<file path="config.mk">
export PLATFORM = asap7
export DESIGN_NAME = pack13x39_flat
export DESIGN_NICKNAME = d
export VERILOG_FILES = /design/src/rtl/pack13x39_if.sv /design/src/rtl/pack13x39.sv /design/src/flat_wrapper.sv
export SDC_FILE = /design/constraint.sdc
export NUM_CORES = 1
export LEC_CHECK = 0
export BUFFER_PORTS_ARGS = -buffer_cell BUFx4_ASAP7_75t_R
export CAP_MARGIN = 5
export CORE_AREA = 2 2 13.2 13.4
export CORNER = BC
export CTS_BUF_LIST = BUFx8_ASAP7_75t_R
export DETAILED_ROUTE_END_ITERATION = 8
export DIE_AREA = 0 0 15.2 15.4
export GPL_TIMING_DRIVEN = 0
export SYNTH_ARGS = -nofsm -noshare
export SYNTH_HDL_FRONTEND = slang
export SYNTH_SLANG_ARGS = --single-unit
</file>
<file path="constraint.sdc">
# times in ps, capacitances in fF
create_clock -name clkIn -period 230 [get_ports clkIn]
set_input_delay 11.5 -clock clkIn [delete_from_list [all_inputs] [get_ports clkIn]]
set_output_delay 11.5 -clock clkIn [all_outputs]
set_load 1 [all_outputs]
</file>
<file path="src/rtl/pack13x39_if.sv">
// Word-stream handshake bundle for pack13x39: 13-bit serial input side and
// registered 39-bit output side, each with valid/ready.
interface pack13x39_if;
    logic [12:0] dataIn;
    logic        validIn;
    logic        frameIn;
    logic        readyOut;
    logic [38:0] dataOut;
    logic        validOut;
    logic        readyIn;

    modport master (
        output dataIn, validIn, frameIn, readyIn,
        input  readyOut, dataOut, validOut
    );

    modport slave (
        input  dataIn, validIn, frameIn, readyIn,
        output readyOut, dataOut, validOut
    );
endinterface

</file>
<file path="src/rtl/pack13x39.sv">
// Reassembles three framed 13-bit words into one 39-bit word with a registered
// valid/ready output. Optional parity output: define PACK13X39_PARITY_EN.
module pack13x39 (
    input  logic        clkIn,
    input  logic        rstnIn,
    pack13x39_if.slave  bus,
    output logic [7:0]  errCntOut,
    output logic        parityOut
);
    localparam int DATA_W = 13;

    typedef enum logic [1:0] {W0, W1, W2} state_t;

    state_t                     r_state;
    state_t                     w_state_nxt;
    logic signed [DATA_W-1:0]   r_word0_p0;
    logic signed [DATA_W-1:0]   r_word1_p0;
    logic [3*DATA_W-1:0]        r_data_p1;
    logic                       r_vld_p1;
    logic [7:0]                 r_err;
    logic                       w_ready;
    logic                       w_accept;
    logic                       w_drain;
    logic                       w_load0;
    logic                       w_load1;
    logic                       w_load_out;
    logic                       w_err;
    logic [3*DATA_W-1:0]        w_full;

    // Only the completing word in W2 can stall, and only while the output is full and held.
    assign w_ready    = (r_state != W2) || !r_vld_p1 || bus.readyIn;
    assign w_accept   = bus.validIn && w_ready;
    assign w_drain    = r_vld_p1 && bus.readyIn;
    assign w_full     = {r_word0_p0, r_word1_p0, bus.dataIn};

    always_comb begin
        w_state_nxt = r_state;
        w_load0     = 1'b0;
        w_load1     = 1'b0;
        w_load_out  = 1'b0;
        w_err       = 1'b0;
        if (w_accept) begin
            case (r_state)
                W0: begin
                    if (bus.frameIn) begin
                        w_load0     = 1'b1;
                        w_state_nxt = W1;
                    end else begin
                        w_err = 1'b1;
                    end
                end
                W1: begin
                    if (bus.frameIn) begin
                        w_err       = 1'b1;
                        w_load0     = 1'b1;
                        w_state_nxt = W1;
                    end else begin
                        w_load1     = 1'b1;
                        w_state_nxt = W2;
                    end
                end
                W2: begin
                    if (bus.frameIn) begin
                        w_err       = 1'b1;
                        w_load0     = 1'b1;
                        w_state_nxt = W1;
                    end else begin
                        w_load_out  = 1'b1;
                        w_state_nxt = W0;
                    end
                end
                default: w_state_nxt = W0;
            endcase
        end
    end

    // Stage p0: FSM and partial-word capture
    always_ff @(posedge clkIn or negedge rstnIn) begin
        if (!rstnIn) begin
            r_state    <= W0;
            r_word0_p0 <= '0;
            r_word1_p0 <= '0;
            r_err      <= '0;
        end else begin
            r_state <= w_state_nxt;
            if (w_load0) r_word0_p0 <= bus.dataIn;
            if (w_load1) r_word1_p0 <= bus.dataIn;
            if (w_err && (r_err != 8'hFF)) r_err <= r_err + 8'd1;
        end
    end

    // Stage p1: output register; a load wins over a same-cycle drain
    always_ff @(posedge clkIn or negedge rstnIn) begin
        if (!rstnIn) begin
            r_data_p1 <= '0;
            r_vld_p1  <= 1'b0;
        end else begin
            if (w_load_out) begin
                r_data_p1 <= w_full;
                r_vld_p1  <= 1'b1;
            end else if (w_drain) begin
                r_vld_p1  <= 1'b0;
            end
        end
    end

`ifdef PACK13X39_PARITY_EN
    function automatic logic f_even_parity(input logic [3*DATA_W-1:0] d);
        return ^d;
    endfunction

    logic r_par_p1;

    always_ff @(posedge clkIn or negedge rstnIn) begin
        if (!rstnIn) begin
            r_par_p1 <= 1'b0;
        end else if (w_load_out) begin
            r_par_p1 <= f_even_parity(w_full);
        end
    end

    assign parityOut = r_par_p1;
`else
    assign parityOut = 1'b0;
`endif

    assign bus.readyOut = w_ready;
    assign bus.dataOut  = r_data_p1;
    assign bus.validOut = r_vld_p1;
    assign errCntOut    = r_err;

endmodule
</file>
<file path="src/flat_wrapper.sv">
// flat-port wrapper written by rule: the top's interface ports become plain ports
module pack13x39_flat 
  (clkIn, rstnIn, errCntOut, parityOut, bus_dataIn, bus_validIn, bus_frameIn, bus_readyIn, bus_readyOut, bus_dataOut, bus_validOut);
  pack13x39_if bus_i ();
  input  logic clkIn;
  input  logic rstnIn;
  output logic [7:0] errCntOut;
  output logic parityOut;
  input wire logic [$bits(bus_i.dataIn)-1:0] bus_dataIn;
  input wire logic [$bits(bus_i.validIn)-1:0] bus_validIn;
  input wire logic [$bits(bus_i.frameIn)-1:0] bus_frameIn;
  input wire logic [$bits(bus_i.readyIn)-1:0] bus_readyIn;
  output wire logic [$bits(bus_i.readyOut)-1:0] bus_readyOut;
  output wire logic [$bits(bus_i.dataOut)-1:0] bus_dataOut;
  output wire logic [$bits(bus_i.validOut)-1:0] bus_validOut;
  assign bus_i.dataIn = bus_dataIn;
  assign bus_i.validIn = bus_validIn;
  assign bus_i.frameIn = bus_frameIn;
  assign bus_i.readyIn = bus_readyIn;
  assign bus_readyOut = bus_i.readyOut;
  assign bus_dataOut = bus_i.dataOut;
  assign bus_validOut = bus_i.validOut;
  pack13x39 u_core (.clkIn(clkIn), .rstnIn(rstnIn), .bus(bus_i), .errCntOut(errCntOut), .parityOut(parityOut));
endmodule
</file>
# Word-level counts from Yosys, hierarchy flattened
# Index checks and enable logic that the tools add are counted.
totals:
  in_bits: 18
  register_bits: 76
  out_inout_bits: 50
  wordCells: 39
classes:
  reduce_logical: 11
  addsub: 1
  eq_ne: 5
  n_mux: 16
op_table:
  columns: ["operator", "n"]
  rows:
  - ["$mux W1", 12]
  - ["$add A8 B1 Y8 const B", 1]
  - ["$ne A8 B8 Y1 const B", 1]
  - ["$pmux W2 S3", 1]
  - ["$mux W2", 2]
  - ["$ne A2 B2 Y1 const B", 2]
  - ["$logic_and A1 B1 Y1", 3]
  - ["$reduce_or A3 Y1", 1]
  - ["$eq A2 B1 Y1 const B", 1]
  - ["$eq A2 B2 Y1 const B", 1]
  - ["$logic_not A2 Y1", 1]
  - ["$logic_or A1 B1 Y1", 2]
  - ["$pmux W1 S2", 1]
  - ["$reduce_and A2 Y1", 1]
  - ["$reduce_bool A2 Y1", 1]
  - ["$reduce_or A2 Y1", 1]
  - ["$logic_not A1 Y1", 1]

# Depth between registers and ports, before layout
# Gate-level depths: netlist of run 1.
logic_depth:
  ltp_word: 6
  ltp_mapped: 7
  mapped_depth_nobuf: 5

# Least setup slack after synthesis of run 1
# Ideal clock, no wire load.
synth_path:
  kind: "register to register"
  startpoint: "register u_core.r_err[0] (netlist: u_core.errCntOut[0])"
  endpoint: "register u_core.r_err[4] (netlist: u_core.errCntOut[4])"
  n_path_buf: 0
  arrival_ps: 167.6
  path_stages_with_launch: 6
  setup_ps: 14.8
  setup_slack_ps: 47.7
  required_time_ps: 215.2
  period_less_slack_ps: 182.3
  path_cell_list: "DFFASRHQNx1 > OR3x2 > NOR2x1 > AND5x2 > OR3x1 > OA211x2"
synth_between:
  elab_chain_cells: 2
  word_cells_on_any_way: 3
  classes_between: "add/sub: 1; eq/ne: 1; reduce/logical: 1"
synth_rtl:
  columns: ["element", "line", "rtl"]
  rows:
  - ["from (decl)", "pack13x39.sv:20", "logic [7:0] r_err;"]
  - ["from (signal assigned)", "pack13x39.sv:88", "if (w_err && (r_err != 8'hFF)) r_err <= r_err + 8'd1;"]
  - ["parallel branches: the longest is 2 deep, another holds $add A8 B1 Y8", null, null]
# Parallel ways; which one is timed is not known.
# A chain may end at the register's enable or synchronous reset.

# Worst setup path after layout of run 1
layout_path:
  startpoint: "register u_core.r_state[1]"
  endpoint: "register u_core.r_word1_p0[9]"
layout_between:
  elab_chain_cells: 5
  word_cells_on_any_way: 7
  classes_between: "eq/ne: 2; mux: 2; reduce/logical: 3"
layout_rtl:
  columns: ["element", "line", "rtl"]
  rows:
  - ["from (decl)", "pack13x39.sv:14", "state_t r_state;"]
  - ["from (signal assigned)", "pack13x39.sv:85", "r_state <= w_state_nxt;"]
  - ["$ne A2 B2 Y1", "pack13x39.sv:31", "assign w_ready = (r_state != W2) || !r_vld_p1 || bus.readyIn;"]
  - ["$logic_or A1 B1 Y1 (2 in series)", "pack13x39.sv:31", null]
  - ["$logic_and A1 B1 Y1", "pack13x39.sv:32", "assign w_accept = bus.validIn && w_ready;"]
  - ["$mux W1 *", "pack13x39.sv:42", "if (w_accept) begin"]
  - ["to (signal assigned)", "pack13x39.sv:87", "if (w_load1) r_word1_p0 <= bus.dataIn;"]
  - ["to (decl)", "pack13x39.sv:17", "logic signed [DATA_W-1:0] r_word1_p0;"]
# Every way passes the cells marked *; elsewhere a longest branch is shown, timed or not.

==> flow_summary.yaml, run 1 <==
outcome:
  status: "finished, final reports clean"
detailed_routing:
  ant_nets: 0
  drt_first_pass_iters: 2
  drcViolationCount: 0
  routedWlPerCell_um: 1.79
  via_per_inst: 5.77
  first_iter_violations: 83
  finalWirelength_um: 1020
  vias: 3290
die:
  dieWidth_um: 15.2
  row_count: 41
  die_h_um: 15.4
  fp.dieArea_um2: 234
  core_area_um2: 123
  initial_core_util_pct: 39.7
  io_pins: 68
sta:
  slew-limit-headroom_pct: 46.4
  fin_crit_ps: 200
  setup_viol: 0
  hold_viol: 0
  max_freq_mhz: 5000
  period_share_pct: 87.0
  maxSlewViolCount: 0
  fin_skew_ps: 2.29
  rsz0062_at_grt: "false"
  tns_ps: 0
  tightestPinTransition_ps: 171
clock_tree:
  cts_tree: "built"
  path_clk_slew_ps: 12
  cts-root-buf: "BUFx8"
  cts_setup_buffers: 0
  h-tree-depth: 3
  numClockSinks: 76
  clock_tree.buffer_depth: 2
  numCtsBuffers: 9
  clk_latency_ps: 40
yosys:
  synth-warning-count: 1
  synth_top_area_cell: "DFFASRHQNx1"
  synth.top_cell.area_share_pct: 58.9
  ys_seq_elements: 76
  synth_area_leaders: "DFFASRHQNx1 59%, OA21x2 8.8%, NAND2x1 7.9%"
  synth_area_per_cell_um2: 0.155
  yosys.cell_types.count: 28
  syn_area_um2: 48.9
  synth-seq-area-share_pct: 58.9
  syn_inst: 316
critical_path:
  worstPathArrival_ps: 226
  critPathMaxFanout: 10
  path_class: "register to register"
  end_kind: "register"
  crit_required_ps: 256
  crit_path_start_kind: "register"
power:
  ir_worst_vdd_mv: 12.0
  leakage_uw: 0.0312
  total_power_uw: 1850
  powerDensity_nw_per_um2: 28600
finish:
  drive_gt1_share_pct: 35.7
  final_nets: 502
  n_antenna_cell: 0
  area_delta_synth_final_pct: 32.1
  fill_cells: 700
run:
  cap_violations: 0
global_route:
  grt_usage_pct: 5.41
  grt_busiest_layer: "M2"
  grt_pass1_vias: 3123
  use_m4_pct: 1.64
  grt_max_degree: 77
  grt_pass1_wl_um: 1630
  grt_util_m2_pct: 12.2
  grt_remaining_overflow: 0
  gr-usage-m3_pct: 10.3
place:
  finalWeightedCongestion: 0.532
  port_buffers: 66
  hpwl_um: 737
hold_path:
  hp-class: "input pin to async pin"
-- power breakdown --
group	total [uW]	internal [uW]	switching [uW]
Combinational	660	406	255
Clock	389	220	169
Sequential	798	706	92.6
Total	1850	1330	516
-- final cells by class --
type,instances,area (um2),area share (%)
flip-flops and latches,76,28.8,44.6
multi-input cells,169,16.3,25.2
repair buffers,82,7.90,12.2
tie cells,77,3.37,5.21
well taps,82,2.39,3.70
inverters,53,2.32,3.59
clock buffers,11,1.92,2.98
plain buffers,16,1.41,2.19
clock inverters,4,0.204,0.316
-- per-layer routing --
metal	part of all wire (%)	vias to the layer above	wire, um
M1	-	1238	-
M2	41	1861	420
M3	47	146	477
M4	7.6	45	78
M5	4.3	0	44
M6	0	0	0
M7	0	-	0
-- kinds of logic (layout without fill, tap and decap cells) --
family                 Yosys count  in the layout  synth area share, %
XOR/XNOR                         2              2                0.716
flip-flops                      76             76                 58.9
buffers and inverters           69            166                 7.63
other                            2             77                0.179
AND/OR/NAND/NOR                 90             90                 17.0
AO/OA/AOI/OAI                   77             77                 15.5
-- state kept, by name, summed over array words and instances (netlist names) --
register and count:
u_core.r_word1_p0 13, u_core.bus.validOut 1, u_core.errCntOut 8, u_core.r_word0_p0 13, u_core.r_state 2, u_core.bus.dataOut 39
-- cell usage after synthesis --
cell type    number
OR2x2             2
AND2x4            1
AND2x2           13
BUFx3             7
OR4x1             3
BUFx2             7
NOR2x1           15
BUFx6f            2
INVx1            53
AND5x1            1
AOI21x1           1
TIELOx1           1
DFFASRHQNx1      76
OR3x1             5
OA21x2           42
AOI22x1           1
OA211x2           1
AND3x1            1
TIEHIx1           1
OR5x1             1
NOR2x2            1
OR3x2             2
XNOR2x1           2
OAI21x1           2
AO221x1           1
AND5x2            1
NAND2x1          44
AO21x1           29
-- worst paths after layout --
path                                                  from                                 end  slack, ps  cells after the start
max in group asynchronous                           rstnIn   u_core.bus.dataOut[2]$_DFFE_PN0P_        180                      2
hold reg to reg            u_core.errCntOut[7]$_DFFE_PN0P_     u_core.errCntOut[7]$_DFFE_PN0P_         39                      1
setup / recovery             u_core.r_state[1]$_DFFE_PN0P_    u_core.r_word1_p0[9]$_DFFE_PN0P_         30                      6
setup reg to reg             u_core.r_state[1]$_DFFE_PN0P_    u_core.r_word1_p0[9]$_DFFE_PN0P_         30                      6
min in group clkIn                           bus_dataIn[9]    u_core.r_word0_p0[9]$_DFFE_PN0P_          3                      3
hold / removal                                      rstnIn  u_core.bus.dataOut[10]$_DFFE_PN0P_        0.4                      2
-- metrics by stage --
stage	hold slack (ps)	cells	area, um2	util (%)	setup slack, ps
after detailed placement	33.9	539	61.3	49.8	35.0
after global routing	1.54	570	64.6	52.5	24.9
after floorplan	-5.40	391	52.2	-	47.7
final	0.387	570	64.6	52.5	30.0
after global placement	33.9	539	61.3	49.8	35.6
after CTS	1.85	570	64.6	52.5	31.6
-- worst max-delay path: stages, from the launching register on --
cell and delay [ps]:
DFFASRHQNx1 57, INVx1 16, OR4x1 27, BUFx2 27, BUFx3 28, NAND2x1 11, OA21x2 16
-- layout by cell type (no fill, tap or decap), types with 2 or more instances in the layout --
| cell type | n |
|---|---|
| OA21x2 | 42 |
| OAI21x1 | 2 |
| NAND2x1 | 44 |
| XNOR2x1 | 2 |
| BUFx4 | 66 |
| AO21x1 | 29 |
| OR3x2 | 2 |
| BUFx2 | 23 |
| NOR2x1 | 15 |
| TIEHIx1 | 76 |
| OR4x1 | 3 |
| OR2x2 | 2 |
| AND2x2 | 13 |
| BUFx8 | 11 |
| BUFx6f | 2 |
| INVx1 | 55 |
| BUFx3 | 7 |
| DFFASRHQNx1 | 76 |
| INVx2 | 2 |
| OR3x1 | 5 |
-- timing repair --
item	4_1_cts	5_1_grt
hold buffers	16	0
hold endpoints to repair	31	0
gates resized for setup	0	0
(Power assumes the default switching activity.)
==> run 2, diff against run 1 <==
SETUP_SLACK_MARGIN = 50.0   (was default)
==> flow_summary.yaml, run 2 (synthesis results as in run 1) <==
finish:
  largest_reg_flops: 39
  area_delta_synth_final_pct: 34.4
  fin_util_pct: 53.4
  drive_gt1_share_pct: 36.4
  final_nets: 509
  n_antenna_cell: 0
  final_cell_mix: "76 x DFFASRHQNx1, 76 x TIEHIx1, 66 x BUFx4"
power:
  ir_worst_vdd_mv: 12.7
  p_comb_share_pct: 37.7
  powerDensity_nw_per_um2: 28000
  p_switching_uw: 525
  seqPwrFrac_pct: 42.9
  share_clk_of_total_power_pct: 19.3
  p_int_uw: 1310
  leakage_uw: 0.0328
  p_sw_share_pct: 28.6
place:
  place_ws_ps: 37.5
  finalWeightedCongestion: 0.521
  port_buffers: 66
  hpwl_um: 739
global_route:
  grt_pass1_wl_um: 1640
  grt_pass1_vias: 3056
  grt_max_degree: 77
  grt_remaining_overflow: 0
  grt_usage_pct: 5.50
detailed_routing:
  ant_nets: 0
  routedWlPerCell_um: 1.82
  wl_m3_um: 493
  first_iter_violations: 54
  vias: 3326
  wl_m2_um: 425
  via_per_inst: 5.76
  drt_first_pass_iters: 4
  m4_wirelength_um: 86
  drcViolationCount: 0
  finalWirelength_um: 1050
run:
  cap_violations: 0
clock_tree:
  clock_tree.buffer_depth: 2
  numClockSinks: 76
  numCtsBuffers: 9
  path_clk_slew_ps: 12
  cts_tree: "built"
  h-tree-depth: 3
  cts-root-buf: "BUFx8"
  clk_latency_ps: 40
sta:
  worst_slack_ps: 50.7
  fin_crit_ps: 179
  fin_skew_ps: 2.53
  tightestPinTransition_ps: 147
  tns_ps: 0
  rsz0062_at_grt: "true"
  max_freq_mhz: 5580
  slew-limit-headroom_pct: 54.1
  maxSlewViolCount: 0
  period_share_pct: 78.0
  hold_viol: 0
  setup_viol: 0
critical_path:
  crit_required_ps: 256
  crit_path_start_kind: "register"
  end_kind: "register"
  worstPathArrival_ps: 205
  critPathMaxFanout: 10
  path_class: "register to register"
die:
  die_h_um: 15.4
  io_pins: 68
  dieWidth_um: 15.2
  fp.dieArea_um2: 234
  core_area_um2: 123
  initial_core_util_pct: 39.7
  row_count: 41
outcome:
  status: "finished, final reports clean"
hold_path:
  hp-class: "input pin to register"
run 2: per-layer routing:
metal  vias up  part of all wire [%]  global-route usage [%]
M1        1253                     -                       -
M5           0                   4.0                    2.14
M4          47                   8.2                    2.01
M2        1853                    41                    12.5
M6           0                     0                       0
M3         173                    47                    10.5
M7           -                     0                       0
run 2: timing repair:
item / 4_1_cts / 5_1_grt
hold buffers: 16 / 0
gates resized for setup: 9 / 12
setup endpoints to repair: 51 / 57
endpoints found under the hold margin: 30 / 0
pin swaps: 0 / 4
cloned: 0 / 1
setup buffers: 4 / 2
run 2: worst paths after layout:
kind | start | endpoint | slack [ps] | depth (start not counted)
max | u_core.bus.validOut$_DFFE_PN0P_ | u_core.bus.dataOut[19]$_DFFE_PN0P_ | 51 | 5
min | bus_dataIn[3] | u_core.r_word0_p0[3]$_DFFE_PN0P_ | 3 | 3
max reg2reg | u_core.bus.validOut$_DFFE_PN0P_ | u_core.bus.dataOut[19]$_DFFE_PN0P_ | 51 | 5
min reg2reg | u_core.errCntOut[7]$_DFFE_PN0P_ | u_core.errCntOut[7]$_DFFE_PN0P_ | 37 | 1
max in group asynchronous | rstnIn | u_core.bus.dataOut[5]$_DFFE_PN0P_ | 185 | 2
min in group asynchronous | rstnIn | u_core.bus.dataOut[38]$_DFFE_PN0P_ | 9 | 2
run 2: power by group through the flow:
| stage | sequential [uW] | combinational (uW) | clock [uW] |
|---|---|---|---|
| after floorplan | 799 | 371 | 0 |
| after global placement | 807 | 662 | 0 |
| after detailed placement | 809 | 665 | 0 |
| after CTS | 792 | 695 | 360 |
| after global routing | 798 | 735 | 377 |
| final | 789 | 694 | 355 |
run 2: critical path: stages (launching register included):
cell,delay (ps)
DFFASRHQNx1,47
OR2x2,22
AND5x1,34
BUFx6f,20
BUFx4f,20
OA21x2,17
run 2: layout make-up:
cell class	instances	area, um2
fillers	676	57.4
flip-flops and latches	76	28.8
multi-input cells	169	16.3
repair buffers	89	8.51
tie cells	77	3.37
well taps	82	2.39
inverters	53	2.32
plain buffers	16	2.19
clock buffers	9	1.57
clock inverters	6	0.306
run 2: through the flow:
stage / hold WS (ps) / power (uW) / area (um2) / instances
6_report: 2.81 / 1840 / 65.7 / 577
4_1_cts: 2.17 / 1850 / 65.0 / 574
3_3_place_gp: 33.7 / 1470 / 61.3 / 539
3_5_place_dp: 33.9 / 1470 / 61.3 / 539
2_1_floorplan: -5.40 / 1170 / 52.2 / 391
5_1_grt: 1.29 / 1910 / 65.7 / 577
==> run 3, diff against run 2 <==
ABC_AREA = 1   (was default)
CORE_AREA = 2 2 13.5 13.7   (was 2 2 13.2 13.4)
DIE_AREA = 0 0 15.5 15.7   (was 0 0 15.2 15.4)
clock period = 158 ps   (was 230 ps; I/O delays follow)
==> flow_summary.yaml, run 3 <==
outcome:
  status: "finished with violations"
  violations: "setup timing"
power:
  leakage_uw: 0.0446
  powerDensity_nw_per_um2: 40600
  ir_worst_vdd_mv: 12.8
detailed_routing:
  first_iter_violations: 76
  via_per_inst: 5.70
  m4_wirelength_um: 93
  drcViolationCount: 0
  maxUsedRoutingLayer: "M5"
  drt_first_pass_iters: 3
  ant_nets: 0
  routedWlPerCell_um: 1.79
  wl_m3_um: 621
  wl_m2_um: 452
  finalWirelength_um: 1220
  vias: 3879
critical_path:
  r2r_cells: 9
  r2r_end: "u_core.bus.dataOut[38]$_DFFE_PN0P_"
  end_kind: "register"
  crit_path_start: "u_core.r_state[0]$_DFFE_PN0P_"
  crit_chain: "BUFx6f, INVx4, NOR2x2, AOI21x1, NAND2x2, BUFx6f, BUFx3, NOR2x1, AO21x1"
  path_class: "register to register"
  critPathMaxFanout: 5
  crit_path_start_kind: "register"
  max_stage_delay_ps: 43
  slowest_stage: "DFFASRHQNx1"
  crit_top_cell: "BUFx6f"
  crit_required_ps: 185
  r2r_start: "u_core.r_state[0]$_DFFE_PN0P_"
  reg2reg_slack_ps: -26
  worstPathArrival_ps: 211
finish:
  largest_reg_flops: 39
  final_nets: 610
  final_cells: 680
  drive_gt1_share_pct: 46.8
  fill_cells: 692
  fin_util_pct: 61.6
  multi_input_area_um2: 21.0
  final_cell_mix: "76 x DFFASRHQNx1, 76 x TIEHIx1, 56 x BUFx3"
  area_delta_synth_final_pct: 55.7
  n_antenna_cell: 0
  seqCellArea_um2: 28.8
yosys:
  yosys.cell_types.count: 24
  synth.most_common_cell: "DFFASRHQNx1"
  synthTopCellsByCount: "76 x DFFASRHQNx1, 54 x AO21x1, 54 x INVx1"
  synth_top_area_cell: "DFFASRHQNx1"
  syn_inst: 338
  synth-seq-area-share_pct: 56.1
  async_flop_share_pct: 100
  ys.flop_type: "DFFASRHQNx1"
  synth_area_per_cell_um2: 0.152
  synth_area_leaders: "DFFASRHQNx1 56%, AO21x1 9.2%, NOR2x1 8.9%"
  synth-warning-count: 1
  syn_area_um2: 51.4
  synth.top_cell.area_share_pct: 56.1
  ys_seq_elements: 76
clock_tree:
  numCtsBuffers: 9
  cts_tree: "built"
  clock_tree.buffer_depth: 2
  numClockSinks: 76
  h-tree-depth: 3
  clk_latency_ps: 41
  cts-root-buf: "BUFx8"
  path_clk_slew_ps: 12
sta:
  rsz0062_at_grt: "true"
  setup_viol: 63
  max_freq_mhz: 5430
  maxSlewViolCount: 0
  worst_hold_slack_ps: 0.0325
  fin_skew_ps: 2.58
  fin_crit_ps: 184
  worst_slack_ps: -26.2
  slew-limit-headroom_pct: 53.0
  period_share_pct: 117
  tightestPinTransition_ps: 150
  hold_viol: 0
place:
  hpwl_um: 794
  placedCellCount: 563
  place_ws_ps: -43.6
  port_buffers: 66
  finalWeightedCongestion: 0.538
global_route:
  grt_usage_pct: 6.01
  grt_pass1_wl_um: 1870
  grt_remaining_overflow: 0
  grt_pass1_vias: 3688
  grt_max_degree: 77
die:
  core_area_um2: 130
  fp.dieArea_um2: 243
  row_count: 42
  die_h_um: 15.7
  io_pins: 68
  dieWidth_um: 15.5
  initial_core_util_pct: 39.6
hold_path:
  hp-class: "input pin to async pin"
run:
  cap_violations: 0
## run 3: changes by cell type after synthesis, sizes merged, moves of 12 or more
cell,before,now
AND3,1,15
OA21,42,14
NOR2,16,54
NAND2,44,21
AO21,29,54
AND2,14,2
## run 3: cells by family (layout without fill, tap and decap cells)
kind of cell	Yosys count	after routing	share of synthesized area (%)
buffers and inverters	72	255	8.46
AOI/OAI and AO/OA	83	83	15.4
other	2	77	0.170
xor gates and xnor gates	5	5	1.56
DFF	76	76	56.1
and+or+nand+nor	100	100	18.4
## run 3: area by class of cell
type                            instances  area share, %
Buffer                                 17           3.21
Clock buffer                           11           2.41
Clock inverter                          4          0.255
Inverter                               55           3.28
Multi-Input combinational cell        188           26.2
Sequential cell                        76           36.0
Tap cell                               84           3.06
Tie cell                               77           4.21
Timing Repair Buffer                  168           21.3
## run 3: how the worst max path moves through the flow
stage / endpoint / slack, ps / depth (start not counted)
floorplan: u_core.bus.dataOut[22]$_DFFE_PN0P_ / -28 / 9
global placement: u_core.r_word0_p0[10]$_DFFE_PN0P_ / -44 / 7
detailed placement: u_core.r_word0_p0[10]$_DFFE_PN0P_ / -44 / 7
CTS: u_core.bus.dataOut[24]$_DFFE_PN0P_ / -23 / 9
global route: u_core.bus.dataOut[38]$_DFFE_PN0P_ / -28 / 9
finish: u_core.bus.dataOut[38]$_DFFE_PN0P_ / -26 / 9
## run 3: metal layers
| metal | up-vias | global-route usage [%] |
|---|---|---|
| M5 | 0 | 2.14 |
| M2 | 2162 | 12.5 |
| M1 | 1477 | - |
| M6 | 0 | 0 |
| M3 | 185 | 12.3 |
| M4 | 55 | 2.43 |
| M7 | - | 0 |
## run 3: worst max-delay path, delay by kind of cell (launching register included)
family / cells / cell delay (ps)
DFF: 1 / 43
AOI/OAI and AO/OA: 2 / 37
buffers and inverters: 4 / 57
and+or+nand+nor: 3 / 29
## run 3: report_power, final
group	total, uW	switching [uW]	internal [uW]
Sequential	1150	157	991
Combinational	1530	607	922
Clock	573	253	320
Total	3250	1020	2230
## run 3: timing repair
item | 4_1_cts | 5_1_grt
gates cloned | 2 | 3
pin swaps | 6 | 4
gates resized for setup | 84 | 36
setup buffers | 49 | 15
hold buffers | 30 | 3
endpoints found under the hold margin | 54 | 3
setup endpoints to repair | 125 | 125
## run 3: stage by stage
step	setup TNS (ps)	instance area [um2]	power, uW
finish	-1349	80.0	3250
global route	-1498	80.0	3360
CTS	-1195	76.3	3130
detailed placement	-2233	65.5	2240
global placement	-2203	65.5	2230
floorplan	-1408	56.3	1810
